<file path="config.mk">
export PLATFORM = asap7
export DESIGN_NAME = d081
export DESIGN_NICKNAME = d
export VERILOG_FILES = /design/src/rtl/d081_pkg.sv /design/src/rtl/d081_stage.sv /design/src/rtl/d081.sv
export SDC_FILE = /design/constraint.sdc
export NUM_CORES = 1
export LEC_CHECK = 0
export CAP_MARGIN = 40
export CORE_AREA = 1.2 1.2 5.3 5.5
export CORNER = BC
export DETAILED_ROUTE_END_ITERATION = 16
export DIE_AREA = 0 0 6.5 6.7
export DONT_BUFFER_PORTS = 1
export PLACE_DENSITY = 0.36
export SYNTH_ARGS = -nofsm -noshare
export SYNTH_HDL_FRONTEND = slang
export SYNTH_SLANG_ARGS = --single-unit
</file>
<file path="constraint.sdc">
# times in ps, capacitances in fF
create_clock -name clk -period 80 [get_ports clk]
set_input_delay 8 -clock clk [delete_from_list [all_inputs] [get_ports clk]]
set_output_delay 8 -clock clk [all_outputs]
set_load 5 [all_outputs]
</file>
<file path="src/rtl/d081_pkg.sv">
// Shared defaults and the data word type for the d081 byte register bank.
package d081_pkg;

   localparam int DEFAULT_WIDTH = 8;
   localparam logic [DEFAULT_WIDTH-1:0] DEFAULT_RESET_VALUE = 8'h00;

   typedef logic [DEFAULT_WIDTH-1:0] word_t;

endpackage

</file>
<file path="src/rtl/d081_stage.sv">
// One WIDTH-bit register with synchronous, active-high reset to RESET_VALUE.
module d081_stage
   import d081_pkg::*;
#(
   parameter int WIDTH = DEFAULT_WIDTH,
   parameter logic [WIDTH-1:0] RESET_VALUE = WIDTH'(DEFAULT_RESET_VALUE)
) (
   input  logic             clk,
   input  logic             reset,
   input  logic [WIDTH-1:0] d,
   output logic [WIDTH-1:0] q
);

   always_ff @(posedge clk) begin
      if (reset) q <= RESET_VALUE;
      else       q <= d;
   end

endmodule

</file>
<file path="src/rtl/d081.sv">
// Byte register bank: STAGES cascaded registers, all cleared together by reset.
module d081
   import d081_pkg::*;
#(
   parameter int WIDTH = DEFAULT_WIDTH,
   parameter logic [WIDTH-1:0] RESET_VALUE = WIDTH'(DEFAULT_RESET_VALUE),
   parameter int STAGES = 1
) (
   input  logic             clk,
   input  logic             reset,
   input  logic [WIDTH-1:0] d,
   output logic [WIDTH-1:0] q
);

   if (WIDTH < 1) begin : g_bad_width
      $error("d081: WIDTH must be >= 1");
   end
   if (STAGES < 1) begin : g_bad_stages
      $error("d081: STAGES must be >= 1");
   end

   // chain[0] is the input; chain[k+1] is the output of stage k.
   logic [WIDTH-1:0] chain [STAGES+1];

   assign chain[0] = d;

   for (genvar k = 0; k < STAGES; k++) begin : g_stage
      d081_stage #(
         .WIDTH       (WIDTH),
         .RESET_VALUE (RESET_VALUE)
      ) u_stage (
         .clk   (clk),
         .reset (reset),
         .d     (chain[k]),
         .q     (chain[k+1])
      );
   end

   assign q = chain[STAGES];

endmodule

</file>
<file path="asap7_excerpts/config.mk">
# From asap7/config.mk (excerpt)
# A value set with ?= is a default, which the design's own settings replace.
export DONT_USE_CELLS          = *x1p*_ASAP7* *xp*_ASAP7*
export DONT_USE_CELLS          += SDF* ICG*
export IO_PLACER_H             ?= M4
export IO_PLACER_V             ?= M5
export MIN_ROUTING_LAYER       ?= M2
export MIN_CLK_ROUTING_LAYER   ?= M4
export MAX_ROUTING_LAYER       ?= M7
</file>
<file path="asap7_excerpts/tech.lef">
# From asap7/lef/asap7_tech_1x_201209.lef (excerpt)
LAYER M1
  TYPE ROUTING ;
  DIRECTION VERTICAL ;
  PITCH 0.036 ;
  WIDTH 0.018 ;
END M1
LAYER M2
  TYPE ROUTING ;
  DIRECTION HORIZONTAL ;
  WIDTH 0.018 ;
  PITCH 0.045 0.036 ;
END M2
LAYER M3
  TYPE ROUTING ;
  DIRECTION VERTICAL ;
  PITCH 0.036 ;
  WIDTH 0.018 ;
END M3
LAYER M4
  TYPE ROUTING ;
  DIRECTION HORIZONTAL ;
  PITCH 0.048 ;
  WIDTH 0.024 ;
END M4
LAYER M5
  TYPE ROUTING ;
  DIRECTION VERTICAL ;
  PITCH 0.048 ;
  WIDTH 0.024 ;
END M5
LAYER M6
  TYPE ROUTING ;
  DIRECTION HORIZONTAL ;
  PITCH 0.064 ;
  WIDTH 0.032 ;
END M6
LAYER M7
  TYPE ROUTING ;
  DIRECTION VERTICAL ;
  PITCH 0.064 ;
  WIDTH 0.032 ;
  TYPE ROUTING ;
  DIRECTION VERTICAL ;
END M7
# From asap7/lef/asap7sc7p5t_28_R_1x_220121a.lef (excerpt)
SITE asap7sc7p5t
  CLASS CORE ;
  SIZE 0.054 BY 0.270 ;
END asap7sc7p5t
</file>
<file path="asap7_excerpts/setRC.tcl">
# From asap7/setRC.tcl (excerpt)
# Resistance in kohm and capacitance in fF, per um of wire. Final timing uses extracted values instead.
set_layer_rc -layer M2 -resistance 4.62311E-02 -capacitance 1.84542E-01
set_layer_rc -layer M3 -resistance 3.63251E-02 -capacitance 1.53955E-01
set_layer_rc -layer M4 -resistance 2.03083E-02 -capacitance 1.89434E-01
set_layer_rc -layer M5 -resistance 1.93005E-02 -capacitance 1.71593E-01
set_layer_rc -layer M6 -resistance 1.18619E-02 -capacitance 1.76146E-01
set_layer_rc -layer M7 -resistance 1.25311E-02 -capacitance 1.47030E-01
set_wire_rc -signal -resistance 3.23151E-02 -capacitance 1.73323E-01
set_wire_rc -clock -resistance 5.13971E-02 -capacitance 1.44549E-01
</file>
<file path="asap7_excerpts/cells.lib">
/* Parts of the Liberty data used for synthesis and timing (excerpt, values as in the source).
   Cells: for some kinds of gate, the type with the most instances after synthesis of run 1. It also
   covers part of the worst setup path after synthesis of run 1. Delay tables are given for some
   arcs of that path, cut to the rows and columns near its slews and loads. Units and nominal
   conditions, the same in each file, are given once. Everything else is left out. */
/* asap7/lib/NLDM/asap7sc7p5t_INVBUF_RVT_FF_nldm_220122.lib.gz */
library (asap7sc7p5t_INVBUF_RVT_FF_nldm_211120) {
  delay_model : table_lookup;
  capacitive_load_unit (1,ff);
  leakage_power_unit : "1pW";
  time_unit : "1ps";
  voltage_unit : "1V";
  nom_temperature : 0;
  nom_voltage : 0.77;
  operating_conditions (PVT_0P77V_0C) {
    process : 1;
    temperature : 0;
    voltage : 0.77;
  }
  lu_table_template (delay_template_7x7_x1) {
    variable_1 : input_net_transition;
    variable_2 : total_output_net_capacitance;
  }
  cell (INVx1_ASAP7_75t_R) {
    area : 0.04374;
    leakage_power () {
      value : 32.6162;
    }
    pin (Y) {
      direction : output;
      function : "!A";
      max_capacitance : 46.08;
      timing () {
        related_pin : "A";
        timing_sense : negative_unate;
        timing_type : combinational;
        cell_rise (delay_template_7x7_x1) {
          index_1 ("10, 20, 40");
          index_2 ("2.88, 5.76, 11.52");
          values ( \
            "12.5882, 20.1878, 35.2695", \
            "16.0743, 23.6779, 38.7117", \
            "21.4407, 30.6086, 45.8807" \
          );
        }
      }
    }
    pin (A) {
      direction : input;
      capacitance : 0.683716;
    }
  }
}
/* asap7/lib/NLDM/asap7sc7p5t_SIMPLE_RVT_FF_nldm_211120.lib.gz */
library (asap7sc7p5t_SIMPLE_RVT_FF_nldm_250407) {
  cell (AND2x2_ASAP7_75t_R) {
    area : 0.08748;
    cell_leakage_power : 91.3895;
    leakage_power () {
      value : 91.3895;
    }
    pin (Y) {
      direction : output;
      function : "(A * B)";
      max_capacitance : 92.16;
    }
    pin (A) {
      direction : input;
      capacitance : 0.565527;
    }
    pin (B) {
      direction : input;
      capacitance : 0.577011;
    }
  }
}
/* asap7/lib/NLDM/asap7sc7p5t_SEQ_RVT_FF_nldm_220123.lib */
library (asap7sc7p5t_SEQ_RVT_FF_nldm_220123) {
  lu_table_template (delay_template_7x7) {
    variable_1 : input_net_transition;
    variable_2 : total_output_net_capacitance;
  }
  cell (DFFHQNx1_ASAP7_75t_R) {
    area : 0.2916;
    leakage_power () {
      value : 150.698;
    }
    pin (QN) {
      direction : output;
      function : "IQN";
      max_capacitance : 46.08;
      timing () {
        related_pin : "CLK";
        timing_sense : non_unate;
        timing_type : rising_edge;
        cell_fall (delay_template_7x7) {
          index_1 ("5, 10");
          index_2 ("0.72, 1.44, 2.88");
          values ( \
            "32.221, 35.789, 41.5655", \
            "33.746, 37.3171, 43.095" \
          );
        }
      }
    }
    pin (CLK) {
      direction : input;
      capacitance : 0.52201;
    }
    pin (D) {
      direction : input;
      capacitance : 0.62135;
    }
    ff (IQN,IQNN) {
      clocked_on : "CLK";
      next_state : "!D";
    }
  }
}
</file>
# Use of the excerpt's cells after synthesis of run 1
[synth_cells_by_type] cell="DFFHQNx1" count=8 total_area_um2=2.333
[synth_cells_by_type] cell="AND2x2" count=8 total_area_um2=0.700
[synth_cells_by_type] cell="INVx1" count=8 total_area_um2=0.350
[synth_cells_by_type] cell="other types (1)" count=1 total_area_um2=0.087
[synth_cells_by_type] cell="total" count=25 total_area_um2=3.470

# Worst setup path after synthesis of run 1, arc by arc
# No wires, ideal clock.
[synth_launch] path_kind="reg-to-output" launch_clock_arrival_ps=0.0
[synth_path_arcs] cell="DFFHQNx1" arc="CLK to QN" edge_in_out="rise to fall" input_transition_ps=0.0 load_cap_fF=0.68 cell_delay_ps=30.5
[synth_path_arcs] cell="INVx1" arc="A to Y" edge_in_out="fall to rise" input_transition_ps=12.7 load_cap_fF=5.00 cell_delay_ps=19.1
[synth_path_end] arrival_ps=49.6 t_required_ps=72.0 setup_slack_ps=22.4

==> run_results.csv, run 1 <==
group,metric,value,unit
final_layout,regMostFlops,"g_stage.u_stage.q",
timing,finalCritPeriodShare,1.08,
placed_design,pre_cts_ws,20.2,ps
clock_network,clk_pin_slew_worst_paths,11,ps
pwr,ir_drop,8.70,mV
clock_network,tritoncts,"built",
timing,finalMaxSlewViolations,0,
routing,routed_wirelength,64,um
job,drv_cap,0,
timing,rsz0062_at_grt,"yes",
yosys,syn_nets,35,
clock_network,h-tree-depth,1,
setup_path,crit_type,"register to primary output",
yosys,avgSynthCellArea,0.139,sq um
final_layout,final_cell_mix,"20 x BUFx2, 8 x INVx2, 8 x AND2x2, 8 x DFFHQNx1, 1 x INVx4",
floorplan,core_area,16.4,sq um
pwr,swShare,0.253,
yosys,synth_cells,25,
global_route,grt-ovfl-total,0,
pwr,p_clk_frac,0.324,
final_layout,synthToLayoutAreaGrowth,70.6,%
routing,firstDrtPassIters,1,
routing,via_per_inst,3.29,
clock_network,cts-root-buf,"BUFx2",
setup_path,cp-end-kind,"primary output",
timing,hold_violations,0,
placed_design,dp_hpwl,51.5,um
final_layout,layout_commonest_cell,"BUFx2",
pwr,power.leakage,3.18,nW
yosys,ys.warnings.count,1,
clock_network,cts_buffers,3,
yosys,synth_cell_types,4,
placed_design,io_buffers,0,
timing,whs,4.01,ps
yosys,synth.cell_area,3.47,sq um
floorplan,num_io_pins,18,
timing,slew_headroom,0.937,
yosys,synth_seq_cells,8,
pwr,combPwrFrac,0.154,
floorplan,dieArea,43.6,sq um
floorplan,die_h,6.70,um
clock_network,cts_sinks,8,
routing,wl_per_cell,0.853,um
worst_hold_path,hp-class,"input pin to register",
pwr,p_switching,0.0777,mW
setup_path,critPathLaunchType,"register",
final_layout,final_core_utilization,0.361,
timing,tightestPinTransition,20.2,ps
pwr,p_int,0.229,mW
setup_path,slowest_stage,"DFFHQNx1",
clock_network,post_cts.repair.setup_buffers,0,
setup_path,critPathMaxFanout,1,
setup_path,crit_chain,"INVx2",
pwr,pwr-share-seq,0.522,
global_route,grt_pass1_wl,112,um
global_route,grt_pass1_vias,284,
status,status,"finished, violations left",
timing,fin_ws,-6.76,ps
routing,vias,247,
placed_design,routabilityCongestion,0.463,
timing,max_freq,11500,MHz
setup_path,critPathRequiredTime,72,ps
status,violations,"setup timing",
setup_path,worst-path-buf-inv,1,
setup_path,slowest_delay,37,ps
final_layout,layout.nets,57,
global_route,grt_max_degree,9,
setup_path,critPathArrivalTime,79,ps
global_route,grt_usage,0.0232,
final_layout,largest_register_ffs,8,
timing,finalSetupViolCount,8,
final_layout,drive_above_1_share,0.822,
floorplan,row_count,15,
clock_network,clock_path_buffers,2,
routing,drtAntennaViolNets,0,
floorplan,initial_core_util,0.212,
yosys,yosysSeqAreaShare,0.672,
pwr,p_per_area,51900,nW/um^2
final_layout,largest_registers,"g_stage.u_stage.q x8",
final_layout,n_antenna_cell,0,
setup_path,crit_family,"flip-flops",
floorplan,die_width,6.50,um
routing,drt_iter0_markers,0,
timing,final.min_clock_period,86.8,ps
routing,route.detailed.drc,0,
## stage by stage
step           instances  TNS, ps  power [mW]  area (sq um)
4_1_cts               75    -57.3       0.309          5.92
3_3_place_gp          55        0       0.191          4.34
5_1_grt               75    -78.7       0.317          5.92
6_report              75    -50.9       0.307          5.92
2_1_floorplan         25        0       0.189          3.47
3_5_place_dp          55        0       0.191          4.34
## cell type report
type	instances	area, sq um
fillers	82	10.5
inverters	9	0.554
clock buffers	3	0.219
repair buffers	17	1.24
flip-flops and latches	8	2.33
multi-input cells	8	0.700
well taps	30	0.875
## cell usage after synthesis, drive strengths merged
| library cell | number | area [sq um] |
|---|---|---|
| AND2 | 8 | 0.700 |
| DFFHQN | 8 | 2.33 |
| INV | 9 | 0.437 |
## power groups by stage
| stage | registers [mW] | logic (mW) | clock network [mW] |
|---|---|---|---|
| after floorplan | 0.162 | 0.0271 | 0 |
| after global placement | 0.162 | 0.0287 | 0 |
| after detailed placement | 0.162 | 0.0289 | 0 |
| after CTS | 0.160 | 0.0479 | 0.101 |
| after global routing | 0.161 | 0.0499 | 0.107 |
| final | 0.160 | 0.0474 | 0.0994 |
## cell families after synthesis
logic type / synth area share
flip-flops: 0.672
AND/OR/NAND/NOR: 0.202
buffers and inverters: 0.126
## timing repair
| action | 4_1_cts | 5_1_grt |
|---|---|---|
| setup endpoints to repair | 8 | 8 |
| gates resized for setup | 8 | 0 |
| hold buffers | 17 | 0 |
| endpoints found under the hold margin | 8 | 0 |
## path summary, 6_finish.rpt
path	from	end	slack, ps	depth (start not counted)
worst max-delay path	g_stage[0].u_stage.q[6]	q[6]	-7	1
worst min-delay path	d[0]	g_stage[0].u_stage.q[0]	4	3
## metal layers
layer	wire, um	part of all wire	vias to the layer above	GRT usage
M1	-	-	106	-
M2	21	0.33	106	0.0358
M3	26	0.41	24	0.0396
M4	11	0.17	11	0.0262
M5	5	0.078	0	0.0154
M6	0	0	0	0
M7	0	0	-	0
Note: power is estimated with default switching activity, not from simulation.
==> run 2, diff against run 1 <==
--- a/config.mk
+++ b/config.mk
@@ -8,6 +8,7 @@
 export CAP_MARGIN = 40
 export CORE_AREA = 1.2 1.2 5.3 5.5
 export CORNER = BC
+export CTS_BUF_LIST = BUFx4_ASAP7_75t_R BUFx8_ASAP7_75t_R
 export DETAILED_ROUTE_END_ITERATION = 16
 export DIE_AREA = 0 0 6.5 6.7
 export DONT_BUFFER_PORTS = 1
==> run 2 against run 1 <==
Against the previous run:
- the flow still finishes with violations (setup timing)
- flip-flop and latch count is the same
- final area rose by 11%
- utilization grew 4.1 points
- die area did not move
==> run_results.csv, run 2 (synthesized netlist as in run 1, its figures left out) <==
group,metric,value,unit
setup_path,slowest_stage,"DFFHQNx1",
clock_network,clock_path_buffers,2,
floorplan,initial_core_util,0.212,
setup_path,worst-path-buf-inv,1,
setup_path,crit_type,"register to primary output",
placed_design,dp_hpwl,51.5,um
placed_design,pre_cts_ws,20.2,ps
timing,fin_setup_tns,-103,ps
timing,final.min_clock_period,93.2,ps
routing,dr_wl_m3,31,um
routing,wl_m4,11,um
timing,hold_violations,0,
pwr,p_per_area,53900,nW/um^2
floorplan,die_h,6.70,um
worst_hold_path,worstHoldStart,"reset",
global_route,grt_pass1_vias,334,
setup_path,critPathArrivalTime,85,ps
routing,drtAntennaViolNets,0,
setup_path,critPathRequiredTime,72,ps
final_layout,largest_register_ffs,8,
final_layout,layout.nets,65,
timing,tightestPinTransition,20.0,ps
clock_network,cts-root-buf,"BUFx4",
job,drv_cap,0,
timing,finalCritPeriodShare,1.17,
routing,route.detailed.drc,0,
final_layout,layout_commonest_cell,"BUFx2",
setup_path,critPathMaxFanout,1,
clock_network,clk_pin_slew_worst_paths,9,ps
worst_hold_path,hp-class,"input pin to register",
setup_path,cp-end-kind,"primary output",
routing,firstDrtPassIters,2,
final_layout,largest_registers,"g_stage.u_stage.q x8",
timing,finalSetupViolCount,8,
final_layout,synthToLayoutAreaGrowth,89.9,%
timing,fin_ws,-13.2,ps
status,violations,"setup timing",
routing,routed.top_layer,"M5",
status,status,"finished, violations left",
placed_design,placed_cells,55,
routing,wl_per_cell,0.892,um
routing,routed_wirelength,74,um
pwr,p_total,0.355,mW
placed_design,io_buffers,0,
timing,rsz0062_at_grt,"yes",
global_route,grt_pass1_wl,127,um
final_layout,regMostFlops,"g_stage.u_stage.q",
timing,finalMaxSlewViolations,0,
floorplan,row_count,15,
clock_network,tritoncts,"built",
pwr,ir_drop,10.2,mV
clock_network,cts_buffers,3,
routing,wirelength_m2,22,um
clock_network,cts_sinks,8,
placed_design,routabilityCongestion,0.463,
pwr,power.leakage,3.63,nW
clock_network,h-tree-depth,1,
final_layout,instances_no_fill,83,
global_route,grt-ovfl-total,0,
routing,drt_iter0_markers,4,
routing,vias,274,
timing,slew_headroom,0.937,
routing,via_per_inst,3.30,
setup_path,slowest_delay,37,ps
timing,max_freq,10700,MHz
floorplan,dieArea,43.6,sq um
global_route,grt_max_degree,9,
final_layout,drive_above_1_share,0.849,
final_layout,n_antenna_cell,0,
setup_path,startpoint,"g_stage[0].u_stage.q[6]",
setup_path,crit_family,"flip-flops",
final_layout,final_cell_mix,"25 x BUFx2, 8 x INVx2, 8 x AND2x2, 8 x DFFHQNx1, 3 x BUFx4",
floorplan,core_area,16.4,sq um
floorplan,num_io_pins,18,
global_route,grt_usage,0.0263,
setup_path,critPathLaunchType,"register",
floorplan,die_width,6.50,um
setup_path,crit_chain,"INVx2",
==> run 2: cell type report <==
type	count	area (sq um)
fill	83	9.81
sequential	8	2.33
timing repair buffer	25	1.82
tap	30	0.875
multi-input combinational	8	0.700
inverter	9	0.554
clock buffer	3	0.306
==> run 2: routing by layer <==
metal  vias to the layer above  track usage
M1                         122            -
M2                         119       0.0350
M3                          22       0.0503
M4                          11       0.0272
M5                           0       0.0195
M6                           0            0
M7                           -            0
==> run 2: path summary, 6_finish.rpt <==
path	slack, ps	endpoint	cells past startpoint
worst max-delay path	-13	q[6]	1
worst min-delay path	8	g_stage[0].u_stage.q[6]	4
==> run 2: what timing repair did <==
item                       in CTS  in global routing
setup buffers                   0                  0
cloned                          0                  0
resized for setup               8                  0
hold endpoints to repair        8                  0
hold buffers                   25                  0
setup endpoints to repair       8                  8
==> run 2: tightest hold or removal path, cell delays in order <==
cell,delay (ps)
BUFx2,12
INVx4,6
AND2x2,14
BUFx2,12
==> run 2: where the power goes <==
part           internal (mW)  total (mW)  switching [mW]  leakage, nW
registers              0.157       0.161         0.00404         1.28
clock network         0.0892       0.139          0.0494        0.228
logic                 0.0295      0.0559          0.0264         2.12
total                  0.275       0.355          0.0798         3.63
==> run 2: stage by stage <==
stage | area, sq um | util | hold WS, ps
2_1_floorplan | 3.47 | - | 10.2
3_3_place_gp | 4.34 | 0.265 | 10.3
3_5_place_dp | 4.34 | 0.265 | 10.3
4_1_cts | 6.59 | 0.402 | 8.04
5_1_grt | 6.59 | 0.402 | 9.09
6_report | 6.59 | 0.402 | 8.47
==> run 3, diff against run 2 <==
--- a/config.mk
+++ b/config.mk
@@ -13,6 +13,7 @@
 export DIE_AREA = 0 0 6.5 6.7
 export DONT_BUFFER_PORTS = 1
 export PLACE_DENSITY = 0.36
+export RECOVER_POWER = 100
 export SYNTH_ARGS = -nofsm -noshare
 export SYNTH_HDL_FRONTEND = slang
 export SYNTH_SLANG_ARGS = --single-unit
==> run 3 against run 2 <==
Against the previous run:
- the flow still finishes with violations (setup timing)
- power is 0.29% lower
- first-iteration DRC count unchanged
- sequential share of layout area increased by 0.24 points
- worst setup slack is the same
- non-clock buffer count did not move
- count of clock-buffer cells in the layout unchanged
- critical path type unchanged
- routed wire length unchanged
==> run_results.csv, run 3 (synthesized netlist as in run 1, its figures left out) <==
group,metric,value,unit
global_route,grt_usage,0.0263,
global_route,grt_pass1_vias,334,
clock_network,h-tree-depth,1,
floorplan,num_io_pins,18,
final_layout,num-fill-cells,83,
status,violations,"setup timing",
routing,vias,274,
global_route,grt-ovfl-total,0,
pwr,power.leakage,3.58,nW
final_layout,regMostFlops,"g_stage.u_stage.q",
clock_network,tritoncts,"built",
final_layout,final_cell_mix,"25 x BUFx2, 8 x INVx2, 8 x AND2x2, 8 x DFFHQNx1, 3 x BUFx4",
placed_design,place_area,4.34,sq um
setup_path,worst-path-buf-inv,1,
timing,fin_ws,-13.2,ps
setup_path,crit_family,"flip-flops",
timing,slew_headroom,0.887,
timing,finalCritPeriodShare,1.17,
final_layout,instances_no_fill,83,
timing,final.min_clock_period,93.2,ps
global_route,m4_usage,0.0272,
worst_hold_path,worstHoldStart,"d[1]",
routing,route.detailed.drc,0,
timing,fin_setup_tns,-103,ps
placed_design,dp_hpwl,51.5,um
floorplan,initial_core_util,0.212,
routing,via_per_inst,3.30,
routing,routed_wirelength,74,um
timing,hold_violations,0,
clock_network,cts-root-buf,"BUFx4",
setup_path,slowest_delay,37,ps
routing,firstDrtPassIters,2,
setup_path,critPathLaunchType,"register",
placed_design,io_buffers,0,
pwr,p_total,0.354,mW
setup_path,crit_type,"register to primary output",
floorplan,dieArea,43.6,sq um
floorplan,core_area,16.4,sq um
floorplan,die_width,6.50,um
floorplan,die_h,6.70,um
final_layout,synthToLayoutAreaGrowth,88.7,%
final_layout,n_antenna_cell,0,
worst_hold_path,hp-class,"input pin to register",
timing,finalMaxSlewViolations,0,
floorplan,row_count,15,
global_route,m2_usage,0.0350,
routing,drtAntennaViolNets,0,
clock_network,cts_buffers,3,
worst_hold_path,min_to,"g_stage[0].u_stage.q[1]",
clock_network,clock_path_buffers,2,
worst_hold_path,whs_path_depth,4,
placed_design,placed_cells,55,
final_layout,layout_commonest_cell,"BUFx2",
final_layout,layout.nets,65,
placed_design,routabilityCongestion,0.463,
final_layout,largest_register_ffs,8,
job,drv_cap,0,
global_route,grtUsagem3,0.0503,
timing,rsz0062_at_grt,"yes",
setup_path,slowest_stage,"DFFHQNx1",
global_route,grt_max_degree,9,
final_layout,largest_registers,"g_stage.u_stage.q x8",
final_layout,finalInstanceArea,6.55,sq um
final_layout,drive_above_1_share,0.830,
routing,wl_per_cell,0.892,um
pwr,p_per_area,54100,nW/um^2
status,status,"finished, violations left",
timing,max_freq,10700,MHz
placed_design,pre_cts_ws,20.2,ps
global_route,grt_pass1_wl,127,um
pwr,ir_drop,9.64,mV
setup_path,critPathMaxFanout,1,
routing,drt_iter0_markers,4,
clock_network,clk_pin_slew_worst_paths,9,ps
clock_network,cts_sinks,8,
setup_path,cp-end-kind,"primary output",
global_route,busiest_layer,"M3",
timing,tightestPinTransition,36.2,ps
setup_path,critPathRequiredTime,72,ps
setup_path,crit_chain,"INVx2",
timing,finalSetupViolCount,8,
setup_path,critPathArrivalTime,85,ps
## run 3: timing repair
| item | in CTS | in global routing |
|---|---|---|
| setup buffers | 0 | 0 |
| resized for setup | 8 | 0 |
| hold endpoints to repair | 8 | 0 |
| hold buffers | 25 | 0 |
| endpoints found under the setup margin | 8 | 8 |
## run 3: layout make-up
cell class	count	area (sq um)	area share
clock buffers	3	0.306	0.0468
repair buffers	25	1.82	0.278
multi-input cells	8	0.700	0.107
flip-flops and latches	8	2.33	0.356
inverters	9	0.510	0.0780
well taps	30	0.875	0.134
## run 3: metal layers
layer,wire length (um),vias up
M1,-,122
M2,22,119
M3,31,22
M4,11,11
M5,7,0
M6,0,0
M7,0,-
## run 3: how the worst max path moves through the flow
stage / cells after the start / end / slack [ps] / start
5_1_grt: 1 / q[7] / -17 / g_stage[0].u_stage.q[7]
3_3_place_gp: 1 / q[6] / 21 / g_stage[0].u_stage.q[6]
6_report: 1 / q[6] / -13 / g_stage[0].u_stage.q[6]
4_1_cts: 1 / q[7] / -14 / g_stage[0].u_stage.q[7]
3_5_place_dp: 1 / q[7] / 20 / g_stage[0].u_stage.q[7]
2_1_floorplan: 1 / q[0] / 22 / g_stage[0].u_stage.q[0]
## run 3: through the flow
stage	hold slack, ps	utilization
4_1_cts	8.04	0.402
3_3_place_gp	10.3	0.265
3_5_place_dp	10.3	0.265
6_report	9.58	0.399
5_1_grt	9.35	0.399
2_1_floorplan	10.2	-
## run 3: where the power goes
group          switching, mW  internal, mW
clock network         0.0494        0.0892
registers            0.00404         0.157
logic                 0.0257        0.0292
